==> config.mk <==
export PLATFORM = asap7
export DESIGN_NAME = rx_word_sm
export DESIGN_NICKNAME = d
export VERILOG_FILES = /design/src/rtl/rx_word_pkg.sv /design/src/rtl/rx_timeout_cnt.sv /design/src/rtl/rx_word_sm.sv
export SDC_FILE = /design/constraint.sdc
export NUM_CORES = 1
export LEC_CHECK = 0
export ABC_CLOCK_PERIOD_IN_PS = 625
export BUFFER_PORTS_ARGS = -buffer_cell BUFx4_ASAP7_75t_R
export CAP_MARGIN = 20
export CORE_ASPECT_RATIO = 0.5
export CORE_MARGIN = 1
export CORE_UTILIZATION = 50
export CORNER = WC
export DETAILED_ROUTE_END_ITERATION = 8
export GPL_TIMING_DRIVEN = 1
export PLACE_DENSITY = 0.7
export SKIP_LAST_GASP = 1
export SLEW_MARGIN = 15
export SYNTH_ARGS = -nofsm -noshare
export SYNTH_HDL_FRONTEND = slang
export SYNTH_HIERARCHICAL = 1
export SYNTH_MINIMUM_KEEP_SIZE = 0
export SYNTH_SLANG_ARGS = --single-unit
==> constraint.sdc <==
# times in ps, capacitances in fF
create_clock -name clk -period 625 [get_ports clk]
set_input_delay 0 -clock clk [delete_from_list [all_inputs] [get_ports clk]]
set_output_delay 0 -clock clk [all_outputs]
set_load 1 [all_outputs]
==> src/rtl/rx_word_pkg.sv <==
// Shared types and defaults for the two-byte word receiver.
package rx_word_pkg;

    localparam int TIMEOUT_CYC_DEF = 1024;

    // IDLE waits for the high byte; WAIT_LOW waits for the low byte.
    typedef enum logic [0:0] {
        IDLE     = 1'b0,
        WAIT_LOW = 1'b1
    } rx_state_e;

    // Counter width; kept at least one bit so a degenerate TIMEOUT_CYC=1 still elaborates.
    function automatic int cnt_width(input int cyc);
        return (cyc > 1) ? $clog2(cyc) : 1;
    endfunction

endpackage

==> src/rtl/rx_timeout_cnt.sv <==
// Saturating wait counter: clears on clr, counts on en, holds at TIMEOUT_CYC-1.
module rx_timeout_cnt
    import rx_word_pkg::*;
#(
    parameter int TIMEOUT_CYC = TIMEOUT_CYC_DEF
) (
    input  logic clk,
    input  logic rst,
    input  logic clr,
    input  logic en,
    output logic expired
);

    localparam int CW = cnt_width(TIMEOUT_CYC);
    localparam logic [CW-1:0] TERM = CW'(TIMEOUT_CYC - 1);

    logic [CW-1:0] cnt_q, cnt_d;

    assign expired = (cnt_q == TERM);

    // Next count: clear wins, otherwise count up until terminal and hold there.
    always_comb begin
        cnt_d = cnt_q;
        if (clr)
            cnt_d = '0;
        else if (en && !expired)
            cnt_d = cnt_q + 1'b1;
    end

    // Count register.
    always_ff @(posedge clk) begin
        if (rst)
            cnt_q <= '0;
        else
            cnt_q <= cnt_d;
    end

endmodule

==> src/rtl/rx_word_sm.sv <==
// Assembles 16-bit words from high-then-low byte strobes, with ready/overrun
// handshake and a timeout that discards a stranded high byte.
module rx_word_sm
    import rx_word_pkg::*;
#(
    parameter int TIMEOUT_CYC = TIMEOUT_CYC_DEF
) (
    input  logic        clk,
    input  logic        rst,
    input  logic        byte_rdy,
    input  logic [7:0]  rx_byte,
    input  logic        clr_rdy,
    output logic [15:0] rx_data,
    output logic        rdy,
    output logic        overrun,
    output logic        timeout
);

    rx_state_e   state_q, state_d;
    logic [7:0]  hold_q, hold_d;
    logic [15:0] data_q, data_d;
    logic        rdy_q, rdy_d;
    logic        ovr_q, ovr_d;
    logic        to_q, to_d;
    logic        expired;
    logic        word_done;

    // The counter idles at zero in IDLE, which also clears it on entry to WAIT_LOW.
    rx_timeout_cnt #(.TIMEOUT_CYC(TIMEOUT_CYC)) u_tcnt (
        .clk     (clk),
        .rst     (rst),
        .clr     (state_q == IDLE),
        .en      ((state_q == WAIT_LOW) && !byte_rdy),
        .expired (expired)
    );

    assign word_done = (state_q == WAIT_LOW) && byte_rdy;

    // Next-state and output-register logic; a low byte at terminal count still wins.
    always_comb begin
        state_d = state_q;
        hold_d  = hold_q;
        data_d  = data_q;
        rdy_d   = rdy_q;
        ovr_d   = ovr_q;
        to_d    = 1'b0;
        if (clr_rdy) begin
            rdy_d = 1'b0;
            ovr_d = 1'b0;
        end
        case (state_q)
            IDLE: begin
                if (byte_rdy) begin
                    hold_d  = rx_byte;
                    state_d = WAIT_LOW;
                end
            end
            WAIT_LOW: begin
                if (byte_rdy) begin
                    state_d = IDLE;
                end else if (expired) begin
                    state_d = IDLE;
                    to_d    = 1'b1;
                end
            end
            default: state_d = IDLE;
        endcase
        if (word_done) begin
            data_d = {hold_q, rx_byte};
            rdy_d  = 1'b1;
            // Overrun only when the previous word is still pending and not being acked now.
            ovr_d  = clr_rdy ? 1'b0 : (ovr_q | rdy_q);
        end
    end

    // State and output registers.
    always_ff @(posedge clk) begin
        if (rst) begin
            state_q <= IDLE;
            hold_q  <= 8'h00;
            data_q  <= 16'h0000;
            rdy_q   <= 1'b0;
            ovr_q   <= 1'b0;
            to_q    <= 1'b0;
        end else begin
            state_q <= state_d;
            hold_q  <= hold_d;
            data_q  <= data_d;
            rdy_q   <= rdy_d;
            ovr_q   <= ovr_d;
            to_q    <= to_d;
        end
    end

    assign rx_data = data_q;
    assign rdy     = rdy_q;
    assign overrun = ovr_q;
    assign timeout = to_q;

endmodule
==> flow_summary_export.csv, run 1 <==
group,metric,value,unit
route,vias_per_cell,6.16,
logic_synthesis,synth-xor-area-share,0,
setup_path,cp-endpoint,"rx_data[3]$_SDFFE_PP0P_",
flow_run,maxCapViolations,0,
clock_network,clk_pin_slew,50,ps
route,drc,0,
final_layout,drive_gt1_frac,0.468,
route,route.m4.wl,20,um
route,m3_length,197,um
placement,gp_congestion,0.490,
route,vias,1646,
route,wirelength_m2,178,um
final_layout,diodes,0,
floorplan,fp.dieW,12.3,um
route,first_iter_violations,49,
setup_path,cp-start-kind,"flop",
power,combPwrFrac,0.153,
logic_synthesis,synth_fa_ha_area_frac,0,
grt,grt_pass1_vias,1600,
setup_path,r2r_setup_slack,217,ps
floorplan,coreArea,49.6,um^2
logic_synthesis,synth_comb_area_leader,"compound AO/OA/AOI/OAI gates",
setup_path,arrival,462,ps
floorplan,io-pin-count,31,
floorplan,fp.dieH,7.13,um
grt,grt_overflow_total,0,
power,switching_power,26.2,uW
logic_synthesis,ys_top_cells_by_area,"DFFHQNx1 (42%), OA211x2 (14%), BUFx6f (7.7%)",
setup_path,critPathKind,"reg -> reg",
power,powerDensity,3810,nW/um^2
setup_path,endpoint_kind,"flop",
sta,fin_crit_sh,0.653,
sta,relSlewSlack,0.310,
power,swShare,0.236,
sta,setup_viol,0,
logic_synthesis,seq_area_frac_synth,0.420,
final_layout,nets,242,
clock_network,h-tree-depth,2,
power,pwr-share-seq,0.551,
sta,rsz0062_at_grt,"no",
power,internal-power,84.4,uW
final_layout,nFillCells,250,
power,p_clk_frac,0.296,
logic_synthesis,synth_warnings,33,
logic_synthesis,yosys_register_bits,38,
final_layout,multi_input_area,9.77,um^2
power,power_leakage,390,nW
sta,tightest_slew,221,ps
logic_synthesis,yosys.area_share.simple,0.136,
logic_synthesis,yosysTopAreaCell,"DFFHQNx1",
grt,grt_max_degree,27,
final_layout,final_util,0.588,
setup_path,reg2reg_to,"rx_data[3]$_SDFFE_PP0P_",
logic_synthesis,synth.avg_cell_area,0.127,um^2
setup_path,worst-r2r-cell-count,3,
clock_network,cts_resized,0,
sta,slew_violations,0,
final_layout,area_delta_synth_final,10.6,%
sta,hold_viol_final,0,
setup_path,setup.worst_path.start,"state_q$_SDFF_PP0_",
logic_synthesis,synth.most_common_cell,"DFFHQNx1",
logic_synthesis,synth_compound_area_frac,0.235,
route,drtPass1Iterations,3,
floorplan,start_util,0.531,
clock_network,cts_made_buffers,5,
logic_synthesis,synth-async-reset-ratio,0,
setup_path,critPathMaxFanout,18,
logic_synthesis,synth_nets,219,
logic_synthesis,syn_inst,207,
logic_synthesis,ys_top_cells_by_count,"DFFHQNx1 (38), INVx1 (35), OA211x2 (32)",
hold_path,min_path_type,"in -> reg",
placement,post-dp-hpwl,266,um
clock_network,cts.sinks,38,
clock_network,cts_tree,"done",
route,wl_per_cell,1.56,um
sta,min_period,408,ps
logic_synthesis,synth_ff_type,"DFFHQNx1",
placement,port_buffers,30,
logic_synthesis,ys_types,23,
grt,grt_pass1_wl,689,um
sta,fmax,2.45,GHz
clock_network,cts_root_buffer,"BUFx2",
sta,finalSetupTns,0,ps
power,vdd.ir_drop.worst,1.48,mV
sta,finClkSkew,7.01,ps
setup_path,rr_startpoint,"state_q$_SDFF_PP0_",
floorplan,rows,18,
setup_path,critPathRequiredTime,679,ps
logic_synthesis,netlist_area,26.4,um^2
final_layout,seq_area,11.1,um^2
logic_synthesis,synth_top_area_share,0.420,
route,totalWireLength,417,um
outcome,status,"complete, no violations",
grt,grt_util_all_layers,0.0607,
floorplan,die_area,87.5,um^2
route,antenna_left,0,
clock_network,cts_buffer_depth,2,
clock_network,clk_latency,77,ps
==> how the worst min path moves through the flow <==
stage / slack (ps) / startpoint / endpoint / cells after the start
5_1_grt: 2 / rx_byte[4] / rx_data[4]$_SDFFE_PP0P_ / 3
2_1_floorplan: -9 / rst / rdy$_SDFFE_PP0P_ / 1
4_1_cts: 0.1 / rx_byte[7] / hold_q[7]$_SDFFE_PP0P_ / 3
3_5_place_dp: 34 / rst / rdy$_SDFFE_PP0P_ / 2
6_report: 6 / rx_byte[4] / rx_data[4]$_SDFFE_PP0P_ / 3
3_3_place_gp: 33 / rst / state_q$_SDFF_PP0_ / 2
==> power groups by stage <==
stage | combinational, mW | sequential (mW) | clock (mW)
after global routing | 0.0178 | 0.0613 | 0.0349
after detailed placement | 0.0148 | 0.0635 | 0
final | 0.0170 | 0.0611 | 0.0329
after floorplan | 0.0141 | 0.0634 | 0
after CTS | 0.0168 | 0.0611 | 0.0333
after global placement | 0.0147 | 0.0635 | 0
==> per-layer routing <==
metal,up-vias,track usage,part of all wire
M5,0,0.0209,0.050
M2,856,0.135,0.43
M6,0,0,0
M3,62,0.120,0.47
M1,700,-,-
M7,-,0,0
M4,28,0.0210,0.048
==> area by class of cell <==
cell class                 count  share of cell area
tap                           36              0.0360
inverter                      36              0.0550
sequential                    38               0.380
clock buffer                   8              0.0260
timing repair buffer          55               0.168
multi-input combinational     94               0.335
==> placed cells by master, fill, tap and decap left out <==
cell type and instances:
BUFx4 30, OA211x2 32, AND3x1 3, OR2x2 4
BUFx10 1, OAI21x1 4, OR3x1 6, DFFHQNx1 38
AND2x2 2, NAND2x1 10, AO21x2 1, INVx1 35
BUFx4f 1, AOI211x1 1, AND5x1 1, BUFx2 31
OR4x2 3, NAND2x2 1, AO21x1 17, AOI21x1 2
NOR3x1 1, OR2x6 1, NOR2x1 5, INVx3 1
==> state kept, by name (all words and copies together), names as in the netlist <==
register      count
rx_data          16
timeout           1
hold_q            8
rdy               1
state_q           1
u_tcnt/cnt_q     10
overrun           1
==> critical path: stages, from the launching register on <==
cell and delay (ps):
DFFHQNx1 134, INVx3 62, NAND2x1 112, OA211x2 72
==> cell families (layout without fill, tap and decap cells) <==
family / Yosys count / count (layout)
DFF: 38 / 38
AOI/OAI and AO/OA: 57 / 57
and+or+nand+nor: 37 / 37
buffers and inverters: 75 / 99
==> timing repair <==
| item | CTS | global route |
|---|---|---|
| hold buffers | 23 | 2 |
| setup buffers | 0 | 0 |
| endpoints found under the hold margin | 22 | 3 |
| setup endpoints to repair | 0 | 0 |
==> metrics by stage <==
step | instances | setup slack (ps) | hold WS [ps] | power [mW] | area [um^2]
after global placement | 234 | 236 | 33.1 | 0.0782 | 26.6
after floorplan | 207 | 247 | -8.68 | 0.0775 | 26.4
after detailed placement | 234 | 231 | 33.6 | 0.0783 | 26.6
after global routing | 267 | 197 | 2.27 | 0.114 | 29.1
after CTS | 265 | 221 | 0.130 | 0.111 | 29.0
final | 267 | 217 | 6.44 | 0.111 | 29.1
(Power assumes the default switching activity.)
==> run 2, diff against run 1 <==
--- a/config.mk
+++ b/config.mk
@@ -5,7 +5,8 @@
 export SDC_FILE = /design/constraint.sdc
 export NUM_CORES = 1
 export LEC_CHECK = 0
-export ABC_CLOCK_PERIOD_IN_PS = 625
+export ABC_AREA = 1
+export ABC_CLOCK_PERIOD_IN_PS = 340
 export BUFFER_PORTS_ARGS = -buffer_cell BUFx4_ASAP7_75t_R
 export CAP_MARGIN = 20
 export CORE_ASPECT_RATIO = 0.5
@@ -14,7 +15,7 @@
 export CORNER = WC
 export DETAILED_ROUTE_END_ITERATION = 8
 export GPL_TIMING_DRIVEN = 1
-export PLACE_DENSITY = 0.7
+export PLACE_DENSITY = 0.72
 export SKIP_LAST_GASP = 1
 export SLEW_MARGIN = 15
 export SYNTH_ARGS = -nofsm -noshare
==> constraint.sdc (replaced) <==
# times in ps, capacitances in fF
create_clock -name clk -period 340 [get_ports clk]
set_input_delay 0 -clock clk [delete_from_list [all_inputs] [get_ports clk]]
set_output_delay 0 -clock clk [all_outputs]
set_load 1 [all_outputs]
==> run 2 against run 1 <==
  * Clock-buffer cell count stayed put
  * Sequential share of layout area is 8.0 points lower
  * Combinational power is 120% higher
  * First-iteration DRC count is 49% lower
  * Register-to-register slack worse by 200 ps
==> flow_summary_export.csv, run 2 <==
group,metric,value,unit
outcome,status,"complete, no violations",
setup_path,endpoint_kind,"flop",
sta,fmax,3.08,GHz
sta,min_period,324,ps
route,route.m4.wl,25,um
logic_synthesis,synth.most_common_cell,"DFFHQNx1",
logic_synthesis,synth_ff_type,"DFFHQNx1",
setup_path,cpPeakStageDelay,96,ps
setup_path,arrival,381,ps
logic_synthesis,synth_top_area_share,0.363,
grt,grt_pass1_vias,1954,
floorplan,fp.dieW,13.1,um
clock_network,h-tree-depth,2,
clock_network,clk_pin_slew,36,ps
logic_synthesis,ys_top_cells_by_count,"DFFHQNx1 (38), INVx1 (35), OAI21x1 (32)",
placement,dp.cells,297,
power,powerDensity,5710,nW/um^2
hold_path,min_path_type,"in -> reg",
floorplan,coreArea,59.5,um^2
setup_path,cp-start-kind,"flop",
logic_synthesis,seq_area_frac_synth,0.363,
clock_network,cts_root_buffer,"BUFx4",
power,swShare,0.273,
floorplan,start_util,0.513,
final_layout,final_util,0.621,
placement,post-place-ws,15.2,ps
logic_synthesis,synth_warnings,33,
sta,finalSetupTns,0,ps
power,p_clk_frac,0.301,
route,m3_length,242,um
grt,grt_max_degree,18,
route,vias_per_cell,5.86,
setup_path,crit_chain,"NOR2x2, NAND3x2, OAI21x1, BUFx3, NAND2x1, AOI21x1",
route,vias,1922,
power,switching_power,57.6,uW
logic_synthesis,netlist_area,30.5,um^2
power,vdd.ir_drop.worst,5.00,mV
setup_path,critPathRequiredTime,397,ps
power,pwr-share-seq,0.522,
sta,holdWs,0.820,ps
final_layout,largest_reg_flops,16,
clock_network,cts_tree,"done",
logic_synthesis,ys_top_cells_by_area,"DFFHQNx1 (36%), OAI21x1 (12%), NAND3x1 (8.9%)",
route,drc,0,
sta,finClkSkew,5.32,ps
placement,port_buffers,30,
placement,gp_congestion,0.494,
logic_synthesis,ys_types,25,
grt,grt_util_all_layers,0.0638,
floorplan,die_area,98.2,um^2
final_layout,layout_commonest_cell,"BUFx2",
power,p_total,211,uW
sta,rsz0062_at_grt,"no",
clock_network,cts_made_buffers,5,
route,first_iter_violations,25,
floorplan,io-pin-count,31,
logic_synthesis,yosysTopAreaCell,"DFFHQNx1",
setup_path,critPathKind,"reg -> reg",
route,wl_per_cell,1.44,um
sta,setup_ws,15.5,ps
sta,slew_violations,0,
sta,tightest_slew,138,ps
placement,post-dp-hpwl,353,um
logic_synthesis,yosys_register_bits,38,
route,antenna_left,0,
clock_network,cts_buffer_depth,2,
route,drtPass1Iterations,2,
power,power_leakage,455,nW
route,totalWireLength,471,um
logic_synthesis,synth-async-reset-ratio,0,
grt,grt_overflow_total,0,
sta,hold_viol_final,0,
route,highest_layer,"M5",
final_layout,design_area,36.9,um^2
floorplan,rows,20,
final_layout,area_delta_synth_final,21.0,%
final_layout,final_cell_mix,"BUFx2 (40), DFFHQNx1 (37), INVx1 (35), BUFx4 (35), OAI21x1 (32)",
setup_path,critPathMaxFanout,6,
clock_network,clk_latency,80,ps
logic_synthesis,synth.avg_cell_area,0.139,um^2
final_layout,drive_gt1_frac,0.389,
floorplan,fp.dieH,7.53,um
sta,setup_viol,0,
logic_synthesis,synth_nets,232,
logic_synthesis,syn_inst,220,
final_layout,nets,299,
sta,fin_crit_sh,0.954,
placement,place_area,34.5,um^2
clock_network,cts.sinks,38,
final_layout,diodes,0,
flow_run,maxCapViolations,0,
final_layout,final_cells,328,
power,combPwrFrac,0.177,
grt,grt_pass1_wl,829,um
route,wirelength_m2,187,um
setup_path,worst_path_max_delay_cell,"DFFHQNx1",
power,internal-power,153,uW
sta,relSlewSlack,0.569,
-- run 2: cell count changes after synthesis, sizes merged, moves of 5 or more --
cell / change
BUF: -30
AO21: -17
OAI21: +28
NOR2: +18
OR3: -6
OA211: -32
AOI21: +21
OR2: -5
NAND2: +8
AND2: +7
NAND3: +18
-- run 2: cells by family (layout without fill, tap and decap cells) --
kind of cell | after synthesis | count (layout) | synth area share
AOI/OAI and AO/OA | 58 | 58 | 0.220
buffers and inverters | 48 | 116 | 0.110
DFF | 38 | 38 | 0.363
and+or+nand+nor | 73 | 73 | 0.292
xor gates and xnor gates | 3 | 3 | 0.0158
-- run 2: worst max-delay path: cells and delay by family, from the launching register on --
| family | cells | cell delay, ps |
|---|---|---|
| DFF | 1 | 96 |
| AOI/OAI and AO/OA | 2 | 75 |
| buffers and inverters | 1 | 52 |
| and+or+nand+nor | 3 | 78 |
-- run 2: repair_timing --
| item | in CTS | in global routing |
|---|---|---|
| hold buffers | 23 | 0 |
| setup buffers | 0 | 0 |
| hold endpoints to repair | 24 | 0 |
| resized for setup | 0 | 0 |
-- run 2: per-layer routing --
layer | track usage | up-vias
M1 | - | 824
M2 | 0.134 | 1017
M3 | 0.134 | 57
M4 | 0.0268 | 24
M5 | 0.0154 | 0
M6 | 0 | 0
M7 | 0 | -
-- run 2: layout make-up --
| cell class | instances | area (um^2) |
|---|---|---|
| Fill cell | 316 | 22.6 |
| Multi-Input combinational cell | 134 | 16.1 |
| Sequential cell | 38 | 11.1 |
| Timing Repair Buffer | 69 | 5.92 |
| Inverter | 39 | 1.88 |
| Tap cell | 40 | 1.17 |
| Clock buffer | 8 | 0.773 |
-- run 2: worst paths after layout --
kind,endpoint,cells after the start,startpoint,slack [ps]
worst max-delay path,u_tcnt/cnt_q[5]$_SDFFE_PP0P_,6,u_tcnt/cnt_q[0]$_SDFFE_PP0P_,16
worst min-delay path,overrun$_SDFFE_PP0P_,5,rst,0.8
worst max register to register,u_tcnt/cnt_q[5]$_SDFFE_PP0P_,6,u_tcnt/cnt_q[0]$_SDFFE_PP0P_,16
worst min register to register,rx_data[14]$_SDFFE_PP0P_,3,rx_data[14]$_SDFFE_PP0P_,92
-- run 2: power groups by stage --
stage	Sequential (mW)	Combinational [mW]	Clock [mW]
after floorplan	0.114	0.0290	0
after global placement	0.114	0.0338	0
after detailed placement	0.114	0.0341	0
after CTS	0.110	0.0375	0.0634
after global routing	0.110	0.0391	0.0670
final	0.110	0.0373	0.0636
==> run 3, diff against run 2 <==
--- a/config.mk
+++ b/config.mk
@@ -15,7 +15,7 @@
 export CORNER = WC
 export DETAILED_ROUTE_END_ITERATION = 8
 export GPL_TIMING_DRIVEN = 1
-export PLACE_DENSITY = 0.72
+export PLACE_DENSITY_LB_ADDON = 0.2
 export SKIP_LAST_GASP = 1
 export SLEW_MARGIN = 15
 export SYNTH_ARGS = -nofsm -noshare
==> run 3 against run 2 <==
  * Sequential power is essentially flat
  * Critical path type unchanged
  * Cell count shrank 0.61%
  * Flip-flop and latch count is the same
==> flow_summary_export.csv, run 3 (synthesis results as in run 2) <==
group,metric,value,unit
sta,slew_violations,0,
route,wl_per_cell,1.38,um
sta,min_period,324,ps
power,power_leakage,454,nW
placement,dp.cells,296,
final_layout,drive_gt1_frac,0.385,
setup_path,critPathRequiredTime,401,ps
floorplan,io-pin-count,31,
route,vias_per_cell,5.88,
final_layout,final_cells,326,
grt,grt_util_all_layers,0.0617,
clock_network,cts_made_buffers,5,
power,powerDensity,5670,nW/um^2
sta,finClkSkew,4.72,ps
floorplan,fp.dieW,13.1,um
hold_path,min_path_type,"in -> reg",
sta,hold_viol_final,0,
final_layout,nets,297,
placement,post-dp-hpwl,342,um
clock_network,cts.sinks,38,
sta,holdWs,13.9,ps
route,drtPass1Iterations,3,
setup_path,critPathMaxFanout,5,
sta,setup_ws,16.1,ps
route,totalWireLength,449,um
placement,port_buffers,30,
route,wirelength_m2,179,um
sta,rsz0062_at_grt,"no",
final_layout,design_area,36.8,um^2
sta,finalSetupTns,0,ps
clock_network,clk_pin_slew,37,ps
floorplan,coreArea,59.5,um^2
sta,fmax,3.09,GHz
route,first_iter_violations,11,
route,route.m4.wl,35,um
setup_path,endpoint_kind,"flop",
grt,grt_pass1_vias,1868,
route,antenna_left,0,
placement,place_area,34.5,um^2
route,m3_length,212,um
power,vdd.ir_drop.worst,3.45,mV
setup_path,critPathKind,"reg -> reg",
placement,post-place-ws,16.1,ps
setup_path,arrival,385,ps
sta,relSlewSlack,0.532,
final_layout,layout_commonest_cell,"DFFHQNx1",
floorplan,start_util,0.513,
sta,setup_viol,0,
clock_network,cts_buffer_depth,2,
floorplan,die_area,98.2,um^2
clock_network,h-tree-depth,2,
final_layout,largest_reg_flops,16,
floorplan,rows,20,
sta,fin_crit_sh,0.953,
final_layout,area_delta_synth_final,20.7,%
flow_run,maxCapViolations,0,
clock_network,cts_tree,"done",
grt,grt_max_degree,18,
outcome,status,"complete, no violations",
placement,gp_congestion,0.500,
route,vias,1916,
route,drc,0,
final_layout,diodes,0,
clock_network,clk_latency,81,ps
setup_path,cp-start-kind,"flop",
power,p_total,209,uW
clock_network,cts_root_buffer,"BUFx4",
grt,grt_pass1_wl,801,um
grt,grt_overflow_total,0,
clock_network,post-cts-setup-buffers,0,
floorplan,fp.dieH,7.53,um
final_layout,final_util,0.619,
final_layout,final_cell_mix,"DFFHQNx1 (37), INVx1 (35), BUFx4 (35), BUFx2 (35), OAI21x1 (32)",
sta,tightest_slew,150,ps
[run 3: cell types whose count changed in the layout (fill, tap and decap cells not counted)]
| cell | change |
|---|---|
| BUFx2 | -5 |
| BUFx6f | +1 |
| INVx5 | +1 |
| BUFx4f | -1 |
| INVx3 | +2 |
[run 3: cell type report]
type	instances	area (um^2)
clock buffers	5	0.510
fillers	301	22.6
flip-flops and latches	38	11.1
clock inverters	3	0.248
well taps	40	1.17
multi-input cells	134	16.1
repair buffers	67	5.85
inverters	39	1.88
[run 3: path summary, 6_finish.rpt]
| path | from | endpoint | slack, ps | cells after the start |
|---|---|---|---|---|
| max | u_tcnt/cnt_q[4]$_SDFFE_PP0P_ | u_tcnt/cnt_q[7]$_SDFFE_PP0P_ | 16 | 7 |
| min | byte_rdy | rx_data[11]$_SDFFE_PP0P_ | 14 | 4 |
| min reg2reg | rx_data[14]$_SDFFE_PP0P_ | rx_data[14]$_SDFFE_PP0P_ | 92 | 3 |
| max reg2reg | u_tcnt/cnt_q[4]$_SDFFE_PP0P_ | u_tcnt/cnt_q[7]$_SDFFE_PP0P_ | 16 | 7 |
[run 3: routing by layer]
layer / up-vias / GRT usage
M1: 820 / -
M6: 0 / 0
M3: 70 / 0.119
M7: - / 0
M2: 999 / 0.138
M4: 25 / 0.0260
M5: 2 / 0.0201
[run 3: worst max-delay path, stage by stage (launching register included)]
cell      delay, ps
DFFHQNx1        100
NOR2x2           35
NAND2x2          27
BUFx2            46
NOR2x2           35
OAI21x1          27
NAND2x1          18
NOR2x1           16
[run 3: repair_timing]
| item | CTS | global route |
|---|---|---|
| endpoints found under the setup margin | 0 | 5 |
| endpoints found under the hold margin | 23 | 0 |
| gates resized for setup | 0 | 1 |
| hold buffers | 22 | 0 |
[run 3: report_power, final]
part	total, mW	internal, mW	switching, mW
Combinational	0.0372	0.0151	0.0217
Sequential	0.110	0.108	0.00156
Clock	0.0619	0.0243	0.0376
Total	0.209	0.148	0.0608
